===== config.mk =====
export PLATFORM = asap7
export DESIGN_NAME = seg7_scan_ctrl_flat
export DESIGN_NICKNAME = d
export VERILOG_FILES = /design/src/rtl/seg7_scan_ctrl_if.sv /design/src/rtl/seg7_scan_ctrl.sv /design/src/flat_wrapper.sv
export SDC_FILE = /design/constraint.sdc
export NUM_CORES = 1
export LEC_CHECK = 0
export BUFFER_PORTS_ARGS = -buffer_cell BUFx2_ASAP7_75t_R
export CAP_MARGIN = 10
export CORE_MARGIN = 3
export CORE_UTILIZATION = 40
export CORNER = TC
export CTS_BUF_LIST = BUFx4_ASAP7_75t_R
export CTS_CLUSTER_DIAMETER = 20
export DETAILED_ROUTE_END_ITERATION = 6
export SLEW_MARGIN = 20
export SYNTH_ARGS = -nofsm -noshare
export SYNTH_HDL_FRONTEND = slang
export SYNTH_SLANG_ARGS = --single-unit

===== constraint.sdc =====
# times in ps, capacitances in fF
create_clock -name clk -period 300 [get_ports clk]
set_input_delay 45 -clock clk [delete_from_list [all_inputs] [get_ports clk]]
set_output_delay 45 -clock clk [all_outputs]
set_load 2 [all_outputs]

===== src/rtl/seg7_scan_ctrl_if.sv =====
// ---------------------------------------------------------------------------
// seg7_scan_ctrl_if
// Digit-write bus for the 7-segment scan controller.
//
// Signals:
//   wr_valid  master->slave  digit-write request
//   wr_ready  slave->master  write can be accepted (low while a commit is pending)
//   wr_addr   master->slave  digit index to write
//   wr_data   master->slave  BCD value to write
//   commit    master->slave  transfer shadow digits to the display at the next frame boundary
// ---------------------------------------------------------------------------
interface seg7_scan_ctrl_if #(
    parameter int NUM_DIGITS = 4
);
    localparam int ADDR_W = (NUM_DIGITS > 1) ? $clog2(NUM_DIGITS) : 1;

    logic              wr_valid;
    logic              wr_ready;
    logic [ADDR_W-1:0] wr_addr;
    logic [3:0]        wr_data;
    logic              commit;

    modport master (
        output wr_valid,
        output wr_addr,
        output wr_data,
        output commit,
        input  wr_ready
    );

    modport slave (
        input  wr_valid,
        input  wr_addr,
        input  wr_data,
        input  commit,
        output wr_ready
    );
endinterface


===== src/rtl/seg7_scan_ctrl.sv =====
// ---------------------------------------------------------------------------
// seg7_scan_ctrl
// Multiplexed 7-segment display scanner with double-buffered digit storage.
// Digits are written into shadow registers; a commit copies all shadow digits
// into the displayed (active) registers atomically at the next frame boundary,
// so a partially updated number is never shown.
//
// Each digit gets a BLANK phase (all segments and selects off, prevents
// ghosting while the digit drivers switch) followed by a SHOW phase.
//
// Ports:
//   clk         sole clock, rising edge
//   reset       asynchronous active-high reset
//   wr_if       digit-write bus (slave side): wr_valid/wr_ready/wr_addr/wr_data/commit
//   led_out     segment bus {g,f,e,d,c,b,a}, active-high
//   digit_sel   one-hot digit enable, active-high
//   frame_done  one-cycle pulse after each completed scan frame
//   io_oeb      pad output-enable-bar, constant zero (pads always driven)
// ---------------------------------------------------------------------------
module seg7_scan_ctrl #(
    parameter int NUM_DIGITS   = 4,
    parameter int SCAN_DIV     = 16000,
    parameter int BLANK_CYCLES = 160
) (
    input  logic                  clk,
    input  logic                  reset,
    seg7_scan_ctrl_if.slave       wr_if,
    output logic [6:0]            led_out,
    output logic [NUM_DIGITS-1:0] digit_sel,
    output logic                  frame_done,
    output logic [6+NUM_DIGITS:0] io_oeb
);

    localparam int ADDR_W  = (NUM_DIGITS > 1) ? $clog2(NUM_DIGITS) : 1;
    localparam int IDX_W   = ADDR_W;
    localparam int MAX_CNT = (SCAN_DIV > BLANK_CYCLES) ? SCAN_DIV : BLANK_CYCLES;
    localparam int CNT_W   = (MAX_CNT > 1) ? $clog2(MAX_CNT) : 1;

    localparam logic [CNT_W-1:0] SHOW_LAST  = CNT_W'(SCAN_DIV - 1);
    localparam logic [CNT_W-1:0] BLANK_LAST = CNT_W'(BLANK_CYCLES - 1);
    localparam logic [IDX_W-1:0] IDX_LAST   = IDX_W'(NUM_DIGITS - 1);

    typedef enum logic {
        ST_BLANK = 1'b0,
        ST_SHOW  = 1'b1
    } state_t;

    // BCD to segments {g,f,e,d,c,b,a}; non-decimal codes are dark.
    function automatic logic [6:0] seg_decode(input logic [3:0] bcd);
        logic [6:0] seg;
        case (bcd)
            4'd0:    seg = 7'b0111111;
            4'd1:    seg = 7'b0000110;
            4'd2:    seg = 7'b1011011;
            4'd3:    seg = 7'b1001111;
            4'd4:    seg = 7'b1100110;
            4'd5:    seg = 7'b1101101;
            4'd6:    seg = 7'b1111100;
            4'd7:    seg = 7'b0000111;
            4'd8:    seg = 7'b1111111;
            4'd9:    seg = 7'b1100111;
            default: seg = 7'b0000000;
        endcase
        return seg;
    endfunction

    state_t           r_state;
    logic [CNT_W-1:0] r_cnt;
    logic [IDX_W-1:0] r_idx;
    logic             r_frame_done;
    logic             r_pending;
    logic [3:0]       r_shadow [NUM_DIGITS];
    logic [3:0]       r_active [NUM_DIGITS];

    state_t           w_state_nxt;
    logic [CNT_W-1:0] w_cnt_nxt;
    logic [IDX_W-1:0] w_idx_nxt;
    logic             w_boundary;
    logic             w_wr_fire;
    logic [3:0]       w_cur_digit;

    // Handshake: ready only depends on the registered pending flag.
    assign wr_if.wr_ready = ~r_pending;
    assign w_wr_fire      = wr_if.wr_valid & ~r_pending;

    assign frame_done = r_frame_done;
    assign io_oeb     = '0;

    // Scan FSM: next-state logic
    always_comb begin
        w_state_nxt = r_state;
        w_cnt_nxt   = r_cnt + CNT_W'(1);
        w_idx_nxt   = r_idx;
        w_boundary  = 1'b0;
        case (r_state)
            ST_BLANK: begin
                if (r_cnt == BLANK_LAST) begin
                    w_state_nxt = ST_SHOW;
                    w_cnt_nxt   = '0;
                end
            end
            ST_SHOW: begin
                if (r_cnt == SHOW_LAST) begin
                    w_state_nxt = ST_BLANK;
                    w_cnt_nxt   = '0;
                    if (r_idx == IDX_LAST) begin
                        // Leaving the last digit closes the frame.
                        w_idx_nxt  = '0;
                        w_boundary = 1'b1;
                    end else begin
                        w_idx_nxt = r_idx + IDX_W'(1);
                    end
                end
            end
            default: begin
                w_state_nxt = ST_BLANK;
                w_cnt_nxt   = '0;
                w_idx_nxt   = '0;
            end
        endcase
    end

    // Scan FSM: state register
    always_ff @(posedge clk or posedge reset) begin
        if (reset) begin
            r_state      <= ST_BLANK;
            r_cnt        <= '0;
            r_idx        <= '0;
            r_frame_done <= 1'b0;
        end else begin
            r_state      <= w_state_nxt;
            r_cnt        <= w_cnt_nxt;
            r_idx        <= w_idx_nxt;
            r_frame_done <= w_boundary;
        end
    end

    // Digit storage and commit handling. Writes are blocked while a commit
    // is pending, so the shadow image copied at the boundary is stable.
    // Out-of-range addresses match no digit and are dropped after handshake.
    always_ff @(posedge clk or posedge reset) begin
        if (reset) begin
            r_pending <= 1'b0;
            for (int i = 0; i < NUM_DIGITS; i++) begin
                r_shadow[i] <= '0;
                r_active[i] <= '0;
            end
        end else begin
            for (int i = 0; i < NUM_DIGITS; i++) begin
                if (w_wr_fire && (wr_if.wr_addr == ADDR_W'(i))) begin
                    r_shadow[i] <= wr_if.wr_data;
                end
            end
            if (w_boundary && r_pending) begin
                for (int i = 0; i < NUM_DIGITS; i++) begin
                    r_active[i] <= r_shadow[i];
                end
                r_pending <= 1'b0;
            end else if (wr_if.commit && !r_pending) begin
                r_pending <= 1'b1;
            end
        end
    end

    // Display outputs, decoded from registered state only
    always_comb begin
        w_cur_digit = '0;
        for (int i = 0; i < NUM_DIGITS; i++) begin
            if (r_idx == IDX_W'(i)) begin
                w_cur_digit = r_active[i];
            end
        end
        digit_sel = '0;
        led_out   = '0;
        if (r_state == ST_SHOW) begin
            for (int i = 0; i < NUM_DIGITS; i++) begin
                digit_sel[i] = (r_idx == IDX_W'(i));
            end
            led_out = seg_decode(w_cur_digit);
        end
    end

endmodule


===== src/flat_wrapper.sv =====
// flat-port wrapper written by rule: the top's interface ports become plain ports
module seg7_scan_ctrl_flat 
#(
    parameter int NUM_DIGITS   = 4,
    parameter int SCAN_DIV     = 16000,
    parameter int BLANK_CYCLES = 160
)
  (clk, reset, led_out, digit_sel, frame_done, io_oeb, wr_if_wr_valid, wr_if_wr_addr, wr_if_wr_data, wr_if_commit, wr_if_wr_ready);
  seg7_scan_ctrl_if #(.NUM_DIGITS(NUM_DIGITS)) wr_if_i ();
  input  logic clk;
  input  logic reset;
  output logic [6:0] led_out;
  output logic [NUM_DIGITS-1:0] digit_sel;
  output logic frame_done;
  output logic [6+NUM_DIGITS:0] io_oeb;
  input wire logic [$bits(wr_if_i.wr_valid)-1:0] wr_if_wr_valid;
  input wire logic [$bits(wr_if_i.wr_addr)-1:0] wr_if_wr_addr;
  input wire logic [$bits(wr_if_i.wr_data)-1:0] wr_if_wr_data;
  input wire logic [$bits(wr_if_i.commit)-1:0] wr_if_commit;
  output wire logic [$bits(wr_if_i.wr_ready)-1:0] wr_if_wr_ready;
  assign wr_if_i.wr_valid = wr_if_wr_valid;
  assign wr_if_i.wr_addr = wr_if_wr_addr;
  assign wr_if_i.wr_data = wr_if_wr_data;
  assign wr_if_i.commit = wr_if_commit;
  assign wr_if_wr_ready = wr_if_i.wr_ready;
  seg7_scan_ctrl #(.NUM_DIGITS(NUM_DIGITS), .SCAN_DIV(SCAN_DIV), .BLANK_CYCLES(BLANK_CYCLES)) u_core (.clk(clk), .reset(reset), .wr_if(wr_if_i), .led_out(led_out), .digit_sel(digit_sel), .frame_done(frame_done), .io_oeb(io_oeb));
endmodule

==> results of run 1 <==
[worst paths after layout]
| check | end | cells after the start |
|---|---|---|
| hold reg to reg | u_core.r_active[8] | 1 |
| hold / removal | u_core.r_pending | 2 |
| min in group asynchronous | u_core.r_shadow[15] | 3 |
| setup / recovery | led_out[3] | 8 |
| max in group asynchronous | u_core.r_idx[1] | 3 |
| setup reg to reg | u_core.r_cnt[12] | 5 |
[routing by layer]
layer	part of all wire	wire [um]
M7	0	0
M6	0	0
M5	0.019	14
M4	0.096	69
M3	0.44	317
M2	0.44	317
[worst register-to-register path, stage by stage, from the launching register on]
cell and delay, ps:
DFFASRHQNx1 66, OR5x1 61, OR5x1 56, OR2x2 36
XOR2x2 35, AND3x1 23
[sequential cells by signal, indices dropped and copies added, names as in the netlist]
| register | flops |
|---|---|
| u_core.frame_done | 1 |
| u_core.r_shadow | 16 |
| u_core.r_active | 16 |
| u_core.r_cnt | 14 |
| u_core.r_state | 1 |
| u_core.r_pending | 1 |
| u_core.r_idx | 2 |
[final cells by class]
class                           count  area, sq um  area share
Clock buffer                        5        0.510      0.0103
Inverter                           19        0.889      0.0180
Clock inverter                      3        0.292     0.00590
Tie cell                           62         2.71      0.0549
Sequential cell                    51         19.3       0.391
Multi-Input combinational cell    172         18.1       0.367
Timing Repair Buffer               60         5.45       0.110
Tap cell                           72         2.10      0.0425
[cells in the final DEF (no fill, tap or decap), drive strengths merged]
cell type	instances
OR3	16
AND3	11
OA21	23
NOR2	4
XOR2	7
DFFASRHQN	51
OR2	8
AOI21	14
XNOR2	2
OA211	8
OAI21	6
AO21	4
OR5	3
AO211	3
TIELO	11
OAI22	1
INV	22
AOI211	2
BUF	65
AND2	18
OA31	1
AND4	3
TIEHI	51
NAND2	34
OR4	3
NOR3	1
[synthesized netlist by cell type, types with 2 or more instances]
cell type	instances	area share
XOR2x2	7	0.028
OA211x2	8	0.023
AND2x2	18	0.039
BUFx3	5	0.011
INVx2	2	0.0029
AND4x1	3	0.0076
AO211x2	3	0.017
OA21x2	23	0.058
AO21x1	4	0.0087
OR4x1	3	0.0076
INVx1	17	0.019
OR3x1	16	0.035
BUFx2	17	0.031
NAND2x1	34	0.074
OR2x2	8	0.017
OR5x1	3	0.0087
OAI21x1	6	0.017
AOI211x1	2	0.0087
DFFASRHQNx1	51	0.48
AOI21x1	14	0.041
NOR2x1	4	0.0087
AND3x1	8	0.017
AND3x2	3	0.0076
[power by group]
group / switching, mW / total, mW / internal [mW]
registers: 0.00301 / 0.142 / 0.139
logic: 0.0141 / 0.0211 / 0.00701
clock network: 0.0703 / 0.107 / 0.0365
total: 0.0874 / 0.270 / 0.182
[timing repair]
| action | CTS | global route |
|---|---|---|
| gates cloned | 1 | 0 |
| setup endpoints to repair | 7 | 10 |
| gates resized for setup | 15 | 2 |
| hold endpoints to repair | 0 | 0 |
| setup buffers | 2 | 1 |
| hold buffers | 0 | 0 |
| pin swaps | 7 | 6 |
[metrics by stage]
stage	setup TNS [ps]	util
floorplan	-17.0	-
CTS	-539	0.508
global route	-597	0.509
detailed placement	-55.9	0.492
global placement	-35.2	0.492
finish	-513	0.509
[logic make-up (layout without fill, tap and decap cells)]
| logic type | after synthesis | in the layout | synth area share |
|---|---|---|---|
| flops | 51 | 51 | 0.481 |
| xor+xnor | 9 | 9 | 0.0363 |
| other cells | 2 | 62 | 0.00218 |
| compound gates | 62 | 62 | 0.184 |
| simple gates | 101 | 101 | 0.227 |
| buf+inv | 43 | 87 | 0.0697 |
==> results_dict.tcl, run 1 <==
set metrics [dict create \
    drtIter0Drc 52 \
    finClkSkew_ps 4.66 \
    layout_setup_ws_ps -78.9 \
    cap_violations 0 \
    min_from "wr_if_commit" \
    syn_inst 268 \
    numPlacedInstances 432 \
    clock_latency_ps 60 \
    routed_wl_um 718 \
    violations "setup timing" \
    antenna_left 0 \
    areaGrowthSynthToFinish_pct 23.0 \
    clock-sinks 51 \
    track_usage 0.0335 \
    rows 36 \
    route.detailed.drc 0 \
    drive_above_1_share 0.387 \
    leakage_nw 45.7 \
    m2_usage 0.0792 \
    clock.fmax_ghz 2.64 \
    synth-main-ff-cell "DFFASRHQNx1" \
    vias 2538 \
    io_pins 34 \
    min_period_over_period 1.26 \
    outcome "finished with violations" \
    cts-root-buf "BUFx4" \
    cts_tree "done" \
    vdd_drop_max_uv 3090 \
    start_kind "flop" \
    use_m4 0.0150 \
    report.final.setup_viol 7 \
    wl_per_cell_um 1.62 \
    start_util 0.414 \
    cp_max_fo 7 \
    ys_types 32 \
    fin_cells 444 \
    grt_pass1_wl_um 1170 \
    hpwl_um 570 \
    path_cells "BUFx6f -> NAND2x1 -> OA211x2 -> OR4x1 -> BUFx3 -> AOI21x1 -> OA31x2 -> BUFx6f" \
    finalCriticalPeriod_ps 379 \
    critPathBufInv 3 \
    hp-class "in2reg" \
    gp_congestion 0.517 \
    grt_max_degree 52 \
    dpl-instance-area_sq_um 47.7 \
    path_common_cell "BUFx6f" \
    synth_seq_cells 51 \
    numCtsBuffers 5 \
    cellPowerDensity_nw_per_um2 5450 \
    grt_pass1_vias 2395 \
    grt_util_m3 0.0601 \
    tightest_slew_ps 151 \
    crit_type "reg2out" \
    path_delay_family "compound AO/OA/AOI/OAI gates" \
    viasPerCell 5.72 \
    maxSlewViolCount 0 \
    core_sq_um 97.1 \
    synth.avg_cell_area_sq_um 0.150 \
    grt-ovfl-total 0 \
    ys_warn_count 1 \
    synthArstFlopShare 1.00 \
    clk_path_buf_depth 2 \
    portBuffers 22 \
    holdWs_ps 4.46 \
    clkSlewWorstSetupHoldPaths_ps 30 \
    p_total_mw 0.270 \
    hold_viol 0 \
    antenna_cells 0 \
    final_nets 381 \
    r2r_start "u_core.r_cnt[0]" \
    cp_data_required_time_ps 255 \
    die_y_um 16.0 \
    stdcell_area_sq_um 49.4 \
    critPathLaunch "u_core.r_idx[1]" \
    slowest_delay_ps 68 \
    grt.busiest_layer "M2" \
    critPathArrivalTime_ps 334 \
    first_pass_iters 2 \
    reg2reg_slack_ps 8 \
    slowest_stage "DFFASRHQNx1" \
    cts-htree-levels 2 \
    dp_slack_ps -14.7 \
    fillCellCount 531 \
    dieArea_sq_um 257 \
    seq_area_frac_synth 0.481 \
    cp-end-kind "output port" \
    fp.dieW_um 16.0 \
    relSlewSlack 0.529 \
    grt_setup_unrepaired "true" \
    synthesis.area_sq_um 40.2 \
]
Note: power is estimated with default switching activity, not from simulation.
==> inputs of run 2 (changes only) <==
--- a/config.mk
+++ b/config.mk
@@ -15,2 +15,3 @@
 export DETAILED_ROUTE_END_ITERATION = 6
+export RECOVER_POWER = 100
 export SLEW_MARGIN = 20
==> constraint.sdc (replaced) <==
# times in ps, capacitances in fF
create_clock -name clk -period 300 [get_ports clk]
set_input_delay 60 -clock clk [delete_from_list [all_inputs] [get_ports clk]]
set_output_delay 60 -clock clk [all_outputs]
set_load 2 [all_outputs]
==> run 2 against run 1 <==
Against the previous run:
- clock-buffer cell count stayed put
- hold slack better by 16 ps
- highest routed layer unchanged
- die area stayed put
- the flow still finishes with violations (setup timing)
- largest cell class unchanged
- power is 3.8% lower
==> results_dict.tcl, run 2 (synthesis results as in run 1) <==
set metrics [dict create \
    outcome "finished with violations" \
    violations "setup timing" \
    grt_setup_unrepaired "true" \
    core_sq_um 97.1 \
    io_pins 34 \
    reg2reg_depth 5 \
    hpwl_um 582 \
    drtIter0Drc 80 \
    areaGrowthSynthToFinish_pct 23.6 \
    grt-ovfl-total 0 \
    report.final.setup_viol 8 \
    top_regs "u_core.r_active x16, u_core.r_shadow x16, u_core.r_cnt x14" \
    crit_type "reg2out" \
    numCtsBuffers 5 \
    p_sw_frac 0.309 \
    power_frac_comb 0.081 \
    finalCriticalPeriod_ps 388 \
    routed_wl_um 726 \
    wl_per_cell_um 1.61 \
    critPathArrivalTime_ps 329 \
    grt_pass1_vias 2375 \
    clock.fmax_ghz 2.57 \
    reg2reg_slack_ps 8 \
    hold_path_end "u_core.r_pending" \
    dieArea_sq_um 257 \
    cts_tree "done" \
    drive_above_1_share 0.394 \
    route.detailed.drc 0 \
    vias 2580 \
    hp-class "in2reg" \
    fillCellCount 553 \
    clock_latency_ps 58 \
    die_y_um 16.0 \
    start_util 0.414 \
    rows 36 \
    fin_tns_setup_ps -578 \
    stdcell_area_sq_um 49.7 \
    grt_max_degree 30 \
    vdd_drop_max_uv 2510 \
    seqPwrFrac 0.547 \
    layout_setup_ws_ps -88.5 \
    finClkSkew_ps 4.29 \
    cts-root-buf "BUFx4" \
    grt_pass1_wl_um 1170 \
    cp-end-kind "output port" \
    cts-htree-levels 2 \
    cap_violations 0 \
    first_pass_iters 3 \
    r2r_start "u_core.r_cnt[4]" \
    r2r_end "u_core.r_cnt[12]" \
    fp.dieW_um 16.0 \
    track_usage 0.0336 \
    min_from "wr_if_commit" \
    clkSlewWorstSetupHoldPaths_ps 28 \
    dpl-instance-area_sq_um 48.6 \
    viasPerCell 5.73 \
    cp_data_required_time_ps 240 \
    final_cell_mix "DFFASRHQNx1, TIEHIx1, BUFx3, NAND2x1, OA21x2" \
    final_nets 387 \
    min_period_over_period 1.29 \
    cellPowerDensity_nw_per_um2 5220 \
    maxSlewViolCount 0 \
    gp_congestion 0.512 \
    cts_hold_buf 0 \
    intPower_mw 0.179 \
    leakage_nw 46.1 \
    relSlewSlack 0.234 \
    hold_viol 0 \
    portBuffers 22 \
    power.switching_mw 0.0801 \
    start_kind "flop" \
    holdPathStages 2 \
    clock-sinks 51 \
    antenna_left 0 \
    p_clk_frac 0.372 \
    tightest_slew_ps 245 \
    cp_max_fo 10 \
    antenna_cells 0 \
    clk_path_buf_depth 2 \
]
run 2: cell count changes in the layout (fill, tap and decap cells not counted):
cell / change
BUFx2: +5
BUFx3: +2
BUFx6f: -2
INVx2: +2
BUFx4f: +1
INVx5: -1
INVx6: -1
OR3x1: +1
OR3x2: -1
run 2: how the worst max path moves through the flow:
| stage | slack (ps) | from | endpoint | cells after the start |
|---|---|---|---|---|
| after floorplan | -22 | u_core.r_idx[1] | led_out[0] | 6 |
| after CTS | -90 | u_core.r_idx[1] | led_out[3] | 8 |
| after global routing | -104 | u_core.r_idx[1] | led_out[3] | 8 |
| final | -88 | u_core.r_idx[1] | led_out[3] | 8 |
| after global placement | -28 | u_core.r_idx[1] | led_out[0] | 8 |
| after detailed placement | -31 | u_core.r_idx[1] | led_out[0] | 8 |
run 2: metal layers:
layer / routed length (um) / track usage / up-vias
M3: 323 / 0.0601 / 78
M4: 60 / 0.0152 / 11
M6: 0 / 0 / 0
M2: 325 / 0.0795 / 1452
M5: 16 / 0.00960 / 0
M7: 0 / 0 / -
M1: - / - / 1039
run 2: final cells by class:
cell class              count  area [sq um]  area share
repair buffers             66          5.82       0.117
multi-input cells         172          18.1       0.365
well taps                  72          2.10      0.0423
clock buffers               5         0.510      0.0103
flip-flops and latches     51          19.3       0.389
inverters                  19         0.889      0.0179
clock inverters             3         0.190     0.00382
tie cells                  62          2.71      0.0546
run 2: worst max-delay path, cell delays in order (launching register included):
cell and delay [ps]:
DFFASRHQNx1 62, BUFx6f 25, NAND2x1 9, OA211x2 39, OR4x1 47, BUFx3 26, AOI21x1 15, OA31x2 29
BUFx6f 17
run 2: what timing repair did:
action,in CTS,in global routing
setup endpoints to repair,8,12
setup buffers,0,2
pin swaps,0,2
gates cloned,0,0
gates resized for setup,13,2
run 2: stage by stage:
step	std cells	power, mW	util	setup slack [ps]	hold slack, ps
final	450	0.259	0.511	-88.5	20.4
after global placement	440	0.167	0.500	-27.6	61.6
after global routing	450	0.269	0.511	-104	16.4
after CTS	448	0.261	0.512	-90.2	19.5
after detailed placement	440	0.167	0.500	-30.7	61.5
after floorplan	328	0.165	-	-22.1	55.3
run 2: power groups by stage:
stage / registers (mW) / logic [mW] / clock network, mW
4_1_cts: 0.142 / 0.0212 / 0.0985
6_report: 0.142 / 0.0211 / 0.0965
3_5_place_dp: 0.146 / 0.0212 / 0
5_1_grt: 0.142 / 0.0229 / 0.104
3_3_place_gp: 0.146 / 0.0209 / 0
2_1_floorplan: 0.146 / 0.0189 / 0
==> inputs of run 3 (changes only) <==
- CORE_ASPECT_RATIO: unset -> 1.1
- CORE_UTILIZATION: 40 -> 50
- PLACE_DENSITY: unset -> 0.74
- RECOVER_POWER: 100 -> 25
==> run 3 against run 2 <==
Against the previous run:
- the run still ends with setup timing unresolved
- combinational power grew 2%
- sequential share of layout area shrank 1.6 points
- hold slack lost 1.8 ps
- power grew 2.3%
- final area grew 4.3%
- non-clock buffer count grew 12
- via count grew 3.3%
- sequential power is essentially flat
- register-to-register slack lost 9.9 ps
- utilization grew 17 points
- setup slack lost 12 ps
- largest power group unchanged
==> results_dict.tcl, run 3 (synthesis results as in run 1) <==
set metrics [dict create \
    cts-htree-levels 2 \
    antenna_left 0 \
    io_pins 34 \
    cap_violations 0 \
    portBuffers 22 \
    grt-ovfl-total 0 \
    top_regs "u_core.r_active x16, u_core.r_shadow x16, u_core.r_cnt x14" \
    antenna_cells 0 \
    outcome "finished with violations" \
    grt_setup_unrepaired "true" \
    min_period_over_period 1.33 \
    fin_cells 456 \
    numCtsBuffers 5 \
    rows 33 \
    stdcell_area_sq_um 51.8 \
    report.final.setup_viol 14 \
    core_sq_um 75.5 \
    final_cell_mix "DFFASRHQNx1, TIEHIx1, BUFx3, NAND2x1, OA21x2" \
    gp_congestion 0.558 \
    layout_setup_ws_ps -100 \
    track_usage 0.0400 \
    leakage_nw 52.2 \
    cp_data_required_time_ps 240 \
    start_util 0.532 \
    numPlacedInstances 430 \
    finalCriticalPeriod_ps 400 \
    clkSlewWorstSetupHoldPaths_ps 29 \
    reg2reg_depth 8 \
    grt_pass1_wl_um 1200 \
    holdPathStages 2 \
    finClkSkew_ps 4.65 \
    route.detailed.drc 0 \
    wl_m2_um 302 \
    grt_max_degree 31 \
    fp.dieW_um 14.5 \
    relSlewSlack 0.181 \
    die_y_um 15.4 \
    multiInputGateArea_sq_um 18.5 \
    tightest_slew_ps 262 \
    vias 2664 \
    routed_wl_um 768 \
    vdd_drop_max_uv 2040 \
    drtIter0Drc 42 \
    clock_latency_ps 59 \
    dp_slack_ps -34.0 \
    regArea_sq_um 19.3 \
    wl_per_cell_um 1.68 \
    cellPowerDensity_nw_per_um2 5120 \
    clock-sinks 51 \
    routed-wl-m3_um 369 \
    hpwl_um 577 \
    viasPerCell 5.84 \
    clock.fmax_ghz 2.50 \
    start_kind "flop" \
    dpl-instance-area_sq_um 48.0 \
    dieArea_sq_um 224 \
    cp_max_fo 8 \
    cts_tree "done" \
    areaGrowthSynthToFinish_pct 28.9 \
    first_pass_iters 2 \
    grt_pass1_vias 2474 \
    final_nets 399 \
    crit_type "reg2out" \
    cp-end-kind "output port" \
    wl_m4_um 80 \
    drive_above_1_share 0.421 \
    cts_hold_buf 0 \
    hold_viol 0 \
    clk_path_buf_depth 2 \
    critPathArrivalTime_ps 340 \
    hp-class "in2reg" \
    maxSlewViolCount 0 \
    violations "setup timing" \
    fillCellCount 421 \
    cts-root-buf "BUFx4" \
    p_total_mw 0.265 \
]
## run 3: cell count changes in the layout (fill, tap and decap cells not counted), moves of 4 or more
cell	previous run	this run
INVx2	4	0
BUFx2	19	12
BUFx3	41	48
BUFx6f	5	17
## run 3: path summary, 6_finish.rpt
path | startpoint | end | slack, ps
setup / recovery | u_core.r_idx[1] | led_out[3] | -100
hold / removal | wr_if_commit | u_core.r_pending | 19
setup reg to reg | u_core.r_idx[1] | u_core.r_active[5] | -2
hold reg to reg | u_core.r_active[8] | u_core.r_active[8] | 60
max in group asynchronous | reset | u_core.r_active[2] | 127
min in group asynchronous | reset | u_core.r_shadow[9] | 63
## run 3: per-stage QoR
stage	util	hold WS, ps	TNS (ps)
finish	0.686	18.7	-670
global route	0.686	16.8	-854
CTS	0.664	18.9	-677
detailed placement	0.636	61.8	-173
global placement	0.636	60.5	-150
floorplan	-	55.3	-50.3
## run 3: timing repair
item,CTS,global route
setup buffers,4,9
resized for setup,25,17
cloned,1,4
pin swaps,8,12
endpoints found under the setup margin,9,32
## run 3: where the power goes
part	leakage, nW	switching [mW]	total, mW	internal (mW)
Sequential	8.44	0.00305	0.142	0.139
Clock	0.870	0.0628	0.102	0.0390
Combinational	42.9	0.0143	0.0216	0.00725
## run 3: layout make-up
| class | instances | area share |
|---|---|---|
| well taps | 66 | 0.0372 |
| clock buffers | 6 | 0.0118 |
| inverters | 19 | 0.0175 |
| tie cells | 62 | 0.0524 |
| multi-input cells | 172 | 0.357 |
| repair buffers | 78 | 0.148 |
| flip-flops and latches | 51 | 0.373 |
| clock inverters | 2 | 0.00281 |
## run 3: layer usage
metal / track usage / vias up / part of all wire
M7: 0 / - / 0
M6: 0 / 0 / 0
M5: 0.0115 / 0 / 0.020
M4: 0.0182 / 11 / 0.10
M3: 0.0748 / 118 / 0.48
M2: 0.0907 / 1473 / 0.39
M1: - / 1062 / -
## run 3: worst max-delay path, cell delays in order (launching register included)
cell and delay, ps:
DFFASRHQNx1 72, BUFx6f 28, NAND2x1 9, OA211x2 36, OR4x1 47, BUFx3 27, AOI21x1 15, OA31x2 30
BUFx6f 17
